`config.mk`:
```
export PLATFORM = asap7
export DESIGN_NAME = resampler_frame_ctrl_flat
export DESIGN_NICKNAME = d
export VERILOG_FILES = /design/src/rtl/resampler_pkg.sv /design/src/rtl/resampler_frame_ctrl_if.sv /design/src/rtl/resampler_rd_seq.sv /design/src/rtl/resampler_frame_ctrl.sv /design/src/flat_wrapper.sv
export SDC_FILE = /design/constraint.sdc
export NUM_CORES = 1
export LEC_CHECK = 0
export ABC_AREA = 1
export BUFFER_PORTS_ARGS = -buffer_cell BUFx2_ASAP7_75t_R
export CAP_MARGIN = 20
export CORE_ASPECT_RATIO = 0.5
export CORE_MARGIN = 3
export CORE_UTILIZATION = 30
export CORNER = BC
export DETAILED_ROUTE_END_ITERATION = 6
export PLACE_DENSITY_LB_ADDON = 0.25
export SYNTH_ARGS = -nofsm -noshare
export SYNTH_HDL_FRONTEND = slang
export SYNTH_HIERARCHICAL = 1
export SYNTH_MINIMUM_KEEP_SIZE = 0
export SYNTH_SLANG_ARGS = --single-unit
```
`constraint.sdc`:
```
# times in ps, capacitances in fF
create_clock -name clk -period 340 [get_ports clk]
set_clock_uncertainty 15 [all_clocks]
set_input_delay 51 -clock clk [delete_from_list [all_inputs] [get_ports clk]]
set_output_delay 51 -clock clk [all_outputs]
set_load 2 [all_outputs]
```
`src/rtl/resampler_pkg.sv`:
```
// Shared constants and types for the spectral resampler frame controller.
package resampler_pkg;
    localparam int WIDTH  = 11;
    localparam int SF_W   = 24;
    localparam int N_BINS = 1 << WIDTH;

    // Unsigned Q3.21 unity gain.
    localparam logic [SF_W-1:0]  SF_ONE  = 24'h200000;
    localparam logic [WIDTH-1:0] K_LAST  = {WIDTH{1'b1}};
    localparam logic [WIDTH-1:0] K_PENULT = K_LAST - 1'b1;

    typedef enum logic {
        R_IDLE = 1'b0,
        R_RUN  = 1'b1
    } rd_state_t;
endpackage

```
`src/rtl/resampler_frame_ctrl_if.sv`:
```
// FFT ingress, bank write port and read-sweep handshake of the frame controller.
interface resampler_frame_ctrl_if;
    import resampler_pkg::*;

    logic             fft_valid;
    logic             fft_last;
    logic [WIDTH-1:0] fft_user;
    logic [SF_W-1:0]  scale_factor;
    logic             scale_factor_valid;
    logic             wr_en;
    logic             wr_bank;
    logic [WIDTH-1:0] wr_addr;
    logic             rd_valid;
    logic             rd_ready;
    logic             rd_bank;
    logic [WIDTH-1:0] rd_count;
    logic             rd_last;
    logic [SF_W-1:0]  rd_scale;
    logic             frame_drop;
    logic [1:0]       occupancy;

    modport master (
        output fft_valid, fft_last, fft_user, scale_factor, scale_factor_valid, rd_ready,
        input  wr_en, wr_bank, wr_addr, rd_valid, rd_bank, rd_count, rd_last, rd_scale,
               frame_drop, occupancy
    );

    modport slave (
        input  fft_valid, fft_last, fft_user, scale_factor, scale_factor_valid, rd_ready,
        output wr_en, wr_bank, wr_addr, rd_valid, rd_bank, rd_count, rd_last, rd_scale,
               frame_drop, occupancy
    );
endinterface

```
`src/rtl/resampler_rd_seq.sv`:
```
// Read sweep sequencer: walks bin index 0..N-1 of the current read bank under ready/valid.
//
// state  | meaning
// R_IDLE | no sweep; waiting for the read bank to be full
// R_RUN  | sweep active, rd_valid high, cnt is the presented bin index
module resampler_rd_seq
    import resampler_pkg::*;
(
    input  logic             clk,
    input  logic             reset_n,
    input  logic             start_i,
    input  logic             rd_ready_i,
    output logic             done_o,
    output logic             rd_valid_o,
    output logic             rd_last_o,
    output logic [WIDTH-1:0] rd_count_o
);
    rd_state_t        state_q;
    logic [WIDTH-1:0] cnt_q;
    logic             valid_q;
    logic             last_q;

    // Sweep FSM with registered handshake outputs; outputs only move on an accepted beat.
    always_ff @(posedge clk or negedge reset_n) begin
        if (!reset_n) begin
            state_q <= R_IDLE;
            cnt_q   <= '0;
            valid_q <= 1'b0;
            last_q  <= 1'b0;
        end else begin
            case (state_q)
                R_IDLE: begin
                    if (start_i) begin
                        state_q <= R_RUN;
                        cnt_q   <= '0;
                        valid_q <= 1'b1;
                        last_q  <= 1'b0;
                    end
                end
                R_RUN: begin
                    if (rd_ready_i) begin
                        if (cnt_q == K_LAST) begin
                            state_q <= R_IDLE;
                            valid_q <= 1'b0;
                            last_q  <= 1'b0;
                        end else begin
                            cnt_q  <= cnt_q + 1'b1;
                            last_q <= (cnt_q == K_PENULT);
                        end
                    end
                end
                default: state_q <= R_IDLE;
            endcase
        end
    end

    assign done_o     = valid_q & rd_ready_i & last_q;
    assign rd_valid_o = valid_q;
    assign rd_last_o  = last_q;
    assign rd_count_o = cnt_q;
endmodule

```
`src/rtl/resampler_frame_ctrl.sv`:
```
// Ping-pong bank steering, frame drop and per-frame scale latching for the resampler.
module resampler_frame_ctrl
    import resampler_pkg::*;
(
    input  logic                   clk,
    input  logic                   reset_n,
    resampler_frame_ctrl_if.slave  bus
);
    logic            wp_q;
    logic            rp_q;
    logic [1:0]      full_q;
    logic [1:0]      full_d;
    logic [1:0]      occ_q;
    logic            first_q;
    logic            dropping_q;
    logic            frame_drop_q;
    logic [SF_W-1:0] sf_cur_q;
    logic [SF_W-1:0] sf_bank_q [2];

    logic start_drop;
    logic wr_en;
    logic accept_last;
    logic drop_last;
    logic rd_start;
    logic rd_done;

    assign start_drop  = bus.fft_valid & first_q & full_q[wp_q];
    assign wr_en       = bus.fft_valid & ~full_q[wp_q] & ~dropping_q & ~start_drop;
    assign accept_last = wr_en & bus.fft_last;
    assign drop_last   = bus.fft_valid & bus.fft_last & (dropping_q | start_drop);

    // The registered occupancy lags full by a cycle, giving a freshly filled bank one
    // settle cycle before its sweep starts; a bank already counted starts right away.
    assign rd_start = full_q[rp_q] & (occ_q != 2'd0);

    // Set and clear can hit in the same cycle but always on different banks.
    always_comb begin
        full_d = full_q;
        if (accept_last) full_d[wp_q] = 1'b1;
        if (rd_done)     full_d[rp_q] = 1'b0;
    end

    // Bank pointers, full flags, occupancy and scale factor bookkeeping.
    always_ff @(posedge clk or negedge reset_n) begin
        if (!reset_n) begin
            wp_q         <= 1'b0;
            rp_q         <= 1'b0;
            full_q       <= 2'b00;
            occ_q        <= 2'd0;
            sf_cur_q     <= SF_ONE;
            sf_bank_q[0] <= SF_ONE;
            sf_bank_q[1] <= SF_ONE;
        end else begin
            full_q <= full_d;
            occ_q  <= {1'b0, full_q[0]} + {1'b0, full_q[1]};
            if (bus.scale_factor_valid) sf_cur_q <= bus.scale_factor;
            if (accept_last) begin
                sf_bank_q[wp_q] <= bus.scale_factor_valid ? bus.scale_factor : sf_cur_q;
                wp_q            <= ~wp_q;
            end
            if (rd_done) rp_q <= ~rp_q;
        end
    end

    // Frame boundary tracking and whole-frame drop when the target bank is still full.
    always_ff @(posedge clk or negedge reset_n) begin
        if (!reset_n) begin
            first_q      <= 1'b1;
            dropping_q   <= 1'b0;
            frame_drop_q <= 1'b0;
        end else begin
            frame_drop_q <= drop_last;
            if (bus.fft_valid) first_q <= bus.fft_last;
            if (drop_last) begin
                dropping_q <= 1'b0;
            end else if (start_drop) begin
                dropping_q <= 1'b1;
            end
        end
    end

    resampler_rd_seq u_rd_seq (
        .clk        (clk),
        .reset_n    (reset_n),
        .start_i    (rd_start),
        .rd_ready_i (bus.rd_ready),
        .done_o     (rd_done),
        .rd_valid_o (bus.rd_valid),
        .rd_last_o  (bus.rd_last),
        .rd_count_o (bus.rd_count)
    );

    assign bus.wr_en      = wr_en;
    assign bus.wr_bank    = wp_q;
    assign bus.wr_addr    = bus.fft_user;
    assign bus.rd_bank    = rp_q;
    assign bus.rd_scale   = sf_bank_q[rp_q];
    assign bus.frame_drop = frame_drop_q;
    assign bus.occupancy  = occ_q;
endmodule

```
`src/flat_wrapper.sv`:
```
// flat-port wrapper written by rule: the top's interface ports become plain ports
module resampler_frame_ctrl_flat import resampler_pkg::*;
  (clk, reset_n, bus_fft_valid, bus_fft_last, bus_fft_user, bus_scale_factor, bus_scale_factor_valid, bus_rd_ready, bus_wr_en, bus_wr_bank, bus_wr_addr, bus_rd_valid, bus_rd_bank, bus_rd_count, bus_rd_last, bus_rd_scale, bus_frame_drop, bus_occupancy);
  resampler_frame_ctrl_if bus_i ();
  input  logic clk;
  input  logic reset_n;
  input wire logic [$bits(bus_i.fft_valid)-1:0] bus_fft_valid;
  input wire logic [$bits(bus_i.fft_last)-1:0] bus_fft_last;
  input wire logic [$bits(bus_i.fft_user)-1:0] bus_fft_user;
  input wire logic [$bits(bus_i.scale_factor)-1:0] bus_scale_factor;
  input wire logic [$bits(bus_i.scale_factor_valid)-1:0] bus_scale_factor_valid;
  input wire logic [$bits(bus_i.rd_ready)-1:0] bus_rd_ready;
  output wire logic [$bits(bus_i.wr_en)-1:0] bus_wr_en;
  output wire logic [$bits(bus_i.wr_bank)-1:0] bus_wr_bank;
  output wire logic [$bits(bus_i.wr_addr)-1:0] bus_wr_addr;
  output wire logic [$bits(bus_i.rd_valid)-1:0] bus_rd_valid;
  output wire logic [$bits(bus_i.rd_bank)-1:0] bus_rd_bank;
  output wire logic [$bits(bus_i.rd_count)-1:0] bus_rd_count;
  output wire logic [$bits(bus_i.rd_last)-1:0] bus_rd_last;
  output wire logic [$bits(bus_i.rd_scale)-1:0] bus_rd_scale;
  output wire logic [$bits(bus_i.frame_drop)-1:0] bus_frame_drop;
  output wire logic [$bits(bus_i.occupancy)-1:0] bus_occupancy;
  assign bus_i.fft_valid = bus_fft_valid;
  assign bus_i.fft_last = bus_fft_last;
  assign bus_i.fft_user = bus_fft_user;
  assign bus_i.scale_factor = bus_scale_factor;
  assign bus_i.scale_factor_valid = bus_scale_factor_valid;
  assign bus_i.rd_ready = bus_rd_ready;
  assign bus_wr_en = bus_i.wr_en;
  assign bus_wr_bank = bus_i.wr_bank;
  assign bus_wr_addr = bus_i.wr_addr;
  assign bus_rd_valid = bus_i.rd_valid;
  assign bus_rd_bank = bus_i.rd_bank;
  assign bus_rd_count = bus_i.rd_count;
  assign bus_rd_last = bus_i.rd_last;
  assign bus_rd_scale = bus_i.rd_scale;
  assign bus_frame_drop = bus_i.frame_drop;
  assign bus_occupancy = bus_i.occupancy;
  resampler_frame_ctrl u_core (.clk(clk), .reset_n(reset_n), .bus(bus_i));
endmodule
```
==> reports/qor.csv, run 1 <==
metric;value;unit
register area;36.0;um^2
# fillers;1322;
clock root buffer;BUFx8;
via/cell ratio;6.14;
top cells by area, synth;DFFASRHQNx1 (41%), NOR2x2 (17%), AOI21x1 (9.4%);
WP data arrival;313;ps
post-CTS setup buffers;0;
Post-DRT Antenna Nets;0;
DR DRC count;0;
number of global-route vias before repair;4727;
kind of critical path;reg -> reg;
Cell variety after synth;27;
crit path capture type;register;
total wire length;1.69;mm
Worst Hold Depth;2;
GRT overflow;0;
fin crit share;87.9;%
WHS;10.6;ps
fin nets;759;
Reg2Reg Depth;6;
Clock Tree Buf Depth;2;
GR Util All Layers;3.86;%
DP Area;92.9;um^2
hpwl dp;1.25;mm
crit start category;register;
Max Cap Violations;0;
final setup violating endpoints;0;
fmax;3.35;GHz
maximum vdd drop;3490;uV
Slew Limit Fails;0;
slew margin rel.;46.8;%
Synth warnings;34;
CTS Buf Count;9;
Die Span X;30.1;um
Initial Utilization;31.2;%
Syn Area/Cell;0.147;um^2
die footprint;543;um^2
area share of the largest cell type after synthesis;41.4;%
DRT iter0 DRCs;53;
share of layout cells above drive strength 1;31.1;%
Pre-antenna DRT Iters;4;
Crit Path Max Fanout;27;
Synth area leader;DFFASRHQNx1;
row count;43;
CTS H-tree depth;3;
TritonCTS clock tree;built;
status;complete, no violations;
crit path time final;299;ps
worst min path class;in -> reg;
Buffers on Ports;72;
Die Height;18.0;um
n_diodes;0;
core area;279;um^2
register area share after synthesis;41.4;%
pin count of the biggest net entering global routing;51;
Via Count;4969;
clock slew at reported path FFs;18;ps
first-pass GRT wire length;2.64;mm
Placer Congestion;0.516;
footprint of the multi-input gates;40.1;um^2
Worst-Skew Late Latency;45;ps
Total Neg Setup Slack;0;ps
Synth Register Bits;95;
design area;95.9;um^2
CTS sink count;95;
final core occ;34.4;%
Syn Std Cell Area;87.1;um^2
drt wl/cell;2.08;um
Top Ports;95;
critical path required time;354;ps
leakage;47.3;nW
Tightest Pin Transition;170;ps
unrepaired setup endpoints after global routing;no;
Pwr Density;14100;nW/um^2
Layout area overhead;10.2;%
Syn Inst Count;594;
endpoints failing hold;0;
total power;1.35;mW
[power by group]
group	leakage (nW)	total [mW]	internal (mW)	switching, mW
combinational	34.7	0.574	0.207	0.367
sequential	10.4	0.444	0.388	0.0553
clock	2.19	0.336	0.173	0.164
total	47.3	1.35	0.768	0.586
[cell type report]
type,count,share of cell area [%]
inverter,79,3.69
timing repair buffer,86,6.98
tie,95,4.33
clock inverter,4,0.851
tap,86,2.61
multi-input combinational,352,41.8
sequential,95,37.5
clock buffer,12,2.20
[per-stage QoR]
| step | setup WS, ps | instances |
|---|---|---|
| after floorplan | 131 | 687 |
| after global placement | 49.5 | 792 |
| after detailed placement | 47.4 | 792 |
| after CTS | 46.0 | 809 |
| after global routing | 30.5 | 809 |
| final | 41.3 | 809 |
[logic make-up after synthesis]
group | after synthesis | synth area share, %
AOI/OAI and AO/OA | 132 | 15.9
xor gates and xnor gates | 4 | 0.737
buffers and inverters | 145 | 12.6
DFF | 95 | 41.4
other | 2 | 0.100
and+or+nand+nor | 216 | 29.3
[worst max-delay path, stage by stage, from the launching register on]
cell and delay (ps):
DFFASRHQNx1 83, INVx4 12, BUFx3 43, NAND3x2 56
BUFx6f 32, NOR2x2 16, NOR2x2 8
[metal layers]
metal	global-route usage, %	up-vias	routed length [um]	share of wire, %
M1	-	1934	-	-
M2	7.67	2787	622	37
M3	7.85	140	852	51
M4	1.33	104	86	5.1
M5	1.96	4	122	7.2
M6	0.0221	0	0	0
M7	0	-	0	0
[state kept, by name (all words and copies together) (netlist names)]
name                        flops
u_core/bus.occupancy            2
u_core/bus.rd_bank              1
u_core/sf_bank_q               48
u_core/u_rd_seq/state_q         1
u_core/u_rd_seq/rd_last_o       1
u_core/u_rd_seq/rd_valid_o      1
u_core/first_q                  1
u_core/dropping_q               1
u_core/sf_cur_q                24
u_core/u_rd_seq/rd_count_o     11
u_core/bus.frame_drop           1
u_core/bus.wr_bank              1
u_core/full_q                   2
[worst paths after layout]
path                                                              to  slack, ps                           start
min in group asynchronous  u_core/u_rd_seq/rd_count_o[8]$_DFFE_PN0P_         11                         reset_n
max                                  u_core/sf_bank_q[9]$_DFFE_PN0P_         41  u_core/bus.wr_bank$_DFFE_PN0P_
max in group asynchronous           u_core/sf_bank_q[12]$_DFFE_PN0P_        213                         reset_n
max reg2reg                          u_core/sf_bank_q[9]$_DFFE_PN0P_         41  u_core/bus.wr_bank$_DFFE_PN0P_
min reg2reg                               u_core/first_q$_DFFE_PN1P_         23      u_core/first_q$_DFFE_PN1P_
min                                     u_core/sf_cur_q[5]$_DFF_PN0_         11             bus_scale_factor[5]
[cell usage in the layout, fill, tap and decap left out, drive strengths merged, types with 3 or more instances in the layout]
master / instances
AND2: 6
AND3: 6
AO21: 52
AOI21: 70
BUF: 98
DFFASRHQN: 95
INV: 81
NAND2: 18
NOR2: 181
OA21: 3
OAI21: 6
TIEHI: 95
XOR2: 3
[cells in the mapped netlist]
| master | instances |
|---|---|
| NAND2x1 | 14 |
| NOR2x1 | 82 |
| INVx2 | 3 |
| NAND3x2 | 2 |
| OA21x2 | 3 |
| BUFx3 | 6 |
| BUFx2 | 32 |
| AND2x4 | 1 |
| AO22x1 | 1 |
| DFFASRHQNx1 | 95 |
| AND3x1 | 6 |
| OAI21x1 | 6 |
| BUFx6f | 14 |
| AO21x1 | 52 |
| OR4x1 | 1 |
| NAND2x2 | 4 |
| AND2x2 | 5 |
| AOI21x1 | 70 |
| INVx4 | 1 |
| BUFx4f | 8 |
| NOR3x1 | 2 |
| NOR2x2 | 99 |
| BUFx12f | 6 |
| TIEHIx1 | 2 |
| XNOR2x2 | 1 |
| XOR2x2 | 3 |
| INVx1 | 75 |
[timing repair]
action | CTS | global route
hold buffers | 1 | 0
endpoints found under the hold margin | 1 | 0
resized for setup | 0 | 0
(Power assumes the default switching activity.)
==> run 2, diff against run 1 <==
REMOVE_ABC_BUFFERS = 1   (was not set)
==> reports/qor.csv, run 2 (same netlist as run 1, synthesis figures left out) <==
metric;value;unit
Slew Limit Fails;0;
Via Count;4912;
Top reg by flops;u_core/sf_bank_q;
wl on M2;581;um
die footprint;543;um^2
Worst-Skew Late Latency;43;ps
Clock Tree Buf Depth;2;
Pwr Density;13800;nW/um^2
Non-Filler Instances;810;
status;complete, no violations;
fmax;3.59;GHz
critical path required time;354;ps
Die Span X;30.1;um
Post-DRT Antenna Nets;0;
DR DRC count;0;
reg2reg start;u_core/bus.wr_bank$_DFFE_PN0P_;
Critical Path, Cell by Cell;INVx4, BUFx3, NAND3x2, BUFx6f, NOR2x1, NOR2x1;
GR Util All Layers;3.87;%
Tightest Pin Transition;115;ps
Most Frequent Cell on Critical Path;NOR2x1;
routed wl M3;875;um
Max Cap Violations;0;
maximum vdd drop;3710;uV
clock root buffer;BUFx8;
M4 Wirelength;91;um
leakage;47.1;nW
slew margin rel.;63.9;%
pin count of the biggest net entering global routing;52;
WP data arrival;293;ps
fin crit share;82.0;%
CTS Buf Count;9;
Buffers on Ports;72;
Layout area overhead;9.58;%
TritonCTS clock tree;built;
most frequent cells in the layout;NOR2x2 (100), DFFASRHQNx1 (95), TIEHIx1 (95);
kind of critical path;reg -> reg;
drt wl/cell;2.07;um
endpoints failing hold;0;
CTS H-tree depth;3;
Psw;0.579;mW
hold_sp;bus_scale_factor[2];
crit path time final;279;ps
fin nets;760;
n_diodes;0;
first-pass GRT wire length;2.65;mm
number of global-route vias before repair;4960;
total wire length;1.67;mm
share of total power in combinational logic;44.1;%
worst reg2reg endpoint;u_core/sf_bank_q[3]$_DFFE_PN0P_;
Sw Ratio;44.0;%
clock power share;22.6;%
sequential share of power;33.3;%
hpwl dp;1.24;mm
worst min path class;in -> reg;
Top Ports;95;
# fillers;1339;
CTS sink count;95;
crit start category;register;
row count;43;
Placer Congestion;0.508;
Worst Hold Depth;2;
Pre-antenna DRT Iters;4;
DP Worst Slack;68.2;ps
Max stage delay on crit path;64;ps
Critical-path top delay cell;DFFASRHQNx1;
DRT iter0 DRCs;84;
share of layout cells above drive strength 1;31.2;%
Crit Path Max Fanout;27;
worst hold path endpoint;u_core/sf_cur_q[2]$_DFF_PN0_;
via/cell ratio;6.06;
Reg2Reg Depth;6;
most common cell after layout, fill and taps aside;NOR2x2;
final setup violating endpoints;0;
Cells after DPL;792;
crit path capture type;register;
Pint;0.737;mW
number of flip-flops in the largest register;48;
core area;279;um^2
unrepaired setup endpoints after global routing;no;
FF-to-FF setup slack;61;ps
Die Height;18.0;um
clock slew at reported path FFs;14;ps
GRT overflow;0;
setup ws final;61.3;ps
Initial Utilization;31.2;%
## run 2: cell types whose count changed in the layout (fill, tap and decap cells not counted), sizes merged
cell / delta
CKINVDC: -2
INV: +2
BUF: +1
## run 2: power by group through the flow
stage / sequential (mW) / combinational, mW / clock, mW
3_5_place_dp: 0.447 / 0.591 / 0
2_1_floorplan: 0.478 / 0.440 / 0
6_report: 0.439 / 0.580 / 0.297
3_3_place_gp: 0.447 / 0.588 / 0
5_1_grt: 0.442 / 0.617 / 0.316
4_1_cts: 0.440 / 0.592 / 0.305
## run 2: metal layers
metal,vias to the layer above,GRT usage [%],share of wire [%]
M7,-,0,0
M6,0,0.132,0.30
M5,12,1.86,7.2
M4,104,1.37,5.4
M3,167,8.16,52
M2,2693,7.35,35
M1,1936,-,-
## run 2: critical path: cells and delay by family, from the launching register on
family | cells | cell delay (ps)
flops | 1 | 64
buf+inv | 3 | 85
simple gates | 3 | 81
## run 2: area by class of cell
cell class | instances | area, um^2 | share of cell area, %
clock inverter | 4 | 0.379 | 0.397
tap | 86 | 2.51 | 2.63
clock buffer | 12 | 1.79 | 1.88
timing repair buffer | 87 | 6.94 | 7.27
sequential | 95 | 36.0 | 37.7
multi-input combinational | 352 | 40.1 | 42.0
inverter | 79 | 3.54 | 3.71
tie | 95 | 4.16 | 4.36
## run 2: what timing repair did
action | in CTS | in global routing
hold buffers | 1 | 1
endpoints found under the hold margin | 1 | 1
resized for setup | 0 | 0
setup buffers | 0 | 0
## run 2: how the worst max path moves through the flow
stage / from / to / slack, ps
floorplan: u_core/bus.wr_bank$_DFFE_PN0P_ / u_core/bus.wr_bank$_DFFE_PN0P_ / -69
global placement: u_core/bus.wr_bank$_DFFE_PN0P_ / u_core/sf_bank_q[2]$_DFFE_PN0P_ / 71
detailed placement: u_core/bus.wr_bank$_DFFE_PN0P_ / u_core/sf_bank_q[2]$_DFFE_PN0P_ / 68
CTS: u_core/bus.wr_bank$_DFFE_PN0P_ / u_core/sf_bank_q[2]$_DFFE_PN0P_ / 67
global route: u_core/bus.wr_bank$_DFFE_PN0P_ / u_core/sf_bank_q[3]$_DFFE_PN0P_ / 50
finish: u_core/bus.wr_bank$_DFFE_PN0P_ / u_core/sf_bank_q[3]$_DFFE_PN0P_ / 61
## run 2: metrics by stage
step                      cell area (um^2)  setup TNS (ps)  total power, mW  utilization, %  hold slack [ps]
after global routing                  95.4               0             1.38            34.2             8.09
after floorplan                       83.7           -3605            0.918               -             10.2
after CTS                             95.3               0             1.34            34.2             1.23
after global placement                93.1               0             1.03            33.4             23.2
final                                 95.4               0             1.32            34.2             11.3
after detailed placement              93.1               0             1.04            33.4             23.3
==> run 3, diff against run 2 <==
ABC_AREA = 0   (was 1)
clock period = 280 ps   (was 340 ps; I/O delays follow)
==> reports/qor.csv, run 3 <==
metric;value;unit
status;complete, no violations;
Via Count;4501;
Critical-path top delay cell;DFFASRHQNx1;
kind of critical path;reg -> out;
via/cell ratio;6.30;
drt wl/cell;2.07;um
crit path time final;265;ps
clock root buffer;BUFx8;
slew margin rel.;57.3;%
first-pass GRT wire length;2.32;mm
count leader, synth;DFFASRHQNx1;
worst min path class;in -> async;
Syn Area/Cell;0.150;um^2
pin count of the biggest net entering global routing;51;
fin crit share;94.6;%
register area;36.0;um^2
ys flop type;DFFASRHQNx1;
fin nets;675;
hpwl dp;1.04;mm
Top reg by flops;u_core/sf_bank_q;
fmax;3.78;GHz
Synth warnings;34;
Placer Congestion;0.519;
Tightest Pin Transition;137;ps
crit path capture type;output pin;
Crit Path Max Fanout;40;
Clock Tree Buf Depth;2;
Pwr Density;13700;nW/um^2
most common cell after layout, fill and taps aside;BUFx2;
Post-DRT Antenna Nets;0;
unrepaired setup endpoints after global routing;no;
Syn Std Cell Area;69.1;um^2
DR DRC count;0;
GR Util All Layers;3.91;%
Die Span X;27.5;um
footprint of the multi-input gates;27.3;um^2
area share of the largest cell type after synthesis;52.2;%
TritonCTS clock tree;built;
leakage;45.0;nW
WHS;4.80;ps
Buffers on Ports;72;
Layout area overhead;20.0;%
Initial Utilization;31.5;%
reg2reg start;u_core/bus.rd_bank$_DFFE_PN0P_;
FF-to-FF setup slack;20;ps
DRT iter0 DRCs;74;
CTS H-tree depth;3;
Worst-Skew Late Latency;42;ps
final setup violating endpoints;0;
most frequent cells in the layout;BUFx2 (100), DFFASRHQNx1 (95), TIEHIx1 (95);
clock slew at reported path FFs;14;ps
Cell variety after synth;37;
core area;219;um^2
# fillers;1078;
Max stage delay on crit path;49;ps
GRT overflow;0;
top cells by area, synth;DFFASRHQNx1 (52%), OA21x2 (8.4%), NAND2x1 (6.5%);
Pre-antenna DRT Iters;4;
number of global-route vias before repair;4347;
Synth Register Bits;95;
crit start category;register;
maximum vdd drop;4200;uV
CTS Buf Count;9;
CP Launch Point;u_core/bus.rd_bank$_DFFE_PN0P_;
critical path required time;223;ps
commonest cells in the netlist;DFFASRHQNx1 (95), OA21x2 (57), NAND2x1 (51), INVx1 (46), AO21x1 (40);
CP top delay family;buffers and inverters;
WP data arrival;208;ps
async set-or-reset flop fraction in the synthesized netlist;100;%
setup ws final;15.2;ps
number of flip-flops in the largest register;48;
WP buf/inv;2;
register area share after synthesis;52.2;%
Top Ports;95;
DP Worst Slack;23.2;ps
row count;38;
CTS sink count;95;
Syn Inst Count;459;
share of layout cells above drive strength 1;39.1;%
endpoints failing hold;0;
Die Height;16.7;um
n_diodes;0;
Max Cap Violations;0;
Critical Path, Cell by Cell;BUFx3, NAND2x1, OA21x2, BUFx2;
total wire length;1.48;mm
Synth area leader;DFFASRHQNx1;
die footprint;459;um^2
Slew Limit Fails;0;
## run 3: power breakdown
part | leakage [nW] | internal (mW) | switching [mW] | total [mW]
Combinational | 31.7 | 0.122 | 0.127 | 0.250
Clock | 2.21 | 0.210 | 0.194 | 0.404
Sequential | 11.1 | 0.438 | 0.0453 | 0.483
## run 3: metal layers
metal  wire [um]  track usage [%]  share of wire (%)
M2           543             7.56                 37
M7             0                0                  0
M3           747             8.17                 51
M4            88             1.56                6.0
M5            92             1.65                6.2
M6             5            0.154               0.34
## run 3: per-stage QoR
stage | TNS (ps) | power (mW) | utilization, % | cell area (um^2) | instances
after floorplan | -1037 | 0.666 | - | 69.6 | 513
after global placement | 0 | 0.737 | 35.6 | 78.1 | 672
after detailed placement | 0 | 0.738 | 35.6 | 78.1 | 672
after CTS | 0 | 1.15 | 37.8 | 82.8 | 715
after global routing | 0 | 1.18 | 37.8 | 82.8 | 715
final | 0 | 1.14 | 37.8 | 82.8 | 715
## run 3: final cells by class
class,instances,area share (%)
tap,76,2.68
clock inverter,4,0.774
sequential,95,43.5
clock buffer,12,2.55
tie,95,5.02
multi-input combinational,276,33.0
timing repair buffer,110,10.0
inverter,47,2.50
## run 3: worst paths after layout
| path | endpoint | cells after the start |
|---|---|---|
| worst max-delay path | bus_rd_scale[6] | 4 |
| worst min-delay path | u_core/sf_cur_q[12]$_DFF_PN0_ | 1 |
| worst max register to register | u_core/u_rd_seq/rd_count_o[9]$_DFFE_PN0P_ | 7 |
| worst min register to register | u_core/u_rd_seq/rd_last_o$_DFFE_PN0P_ | 1 |
| max in group asynchronous | u_core/sf_bank_q[16]$_DFFE_PN0P_ | 2 |
| min in group clk | u_core/bus.frame_drop$_DFF_PN0_ | 3 |
## run 3: cell families (layout without fill, tap and decap cells)
group	Yosys count	in the layout	synth area share, %
and+or+nand+nor	136	136	18.0
buffers and inverters	86	173	8.13
xor gates and xnor gates	3	3	0.697
AOI/OAI and AO/OA	137	137	20.9
other	2	95	0.127
DFF	95	95	52.2
## run 3: worst reg2reg max path: stages (launching register included)
cell	delay, ps
DFFASRHQNx1	49
INVx1	17
AO221x1	20
INVx1	12
AND2x2	18
OR4x2	41
OAI21x1	39
AO221x2	35
## run 3: what timing repair did
action | in CTS | in global routing
setup buffers | 0 | 0
gates resized for setup | 0 | 0
hold buffers | 27 | 0
endpoints found under the hold margin | 26 | 0
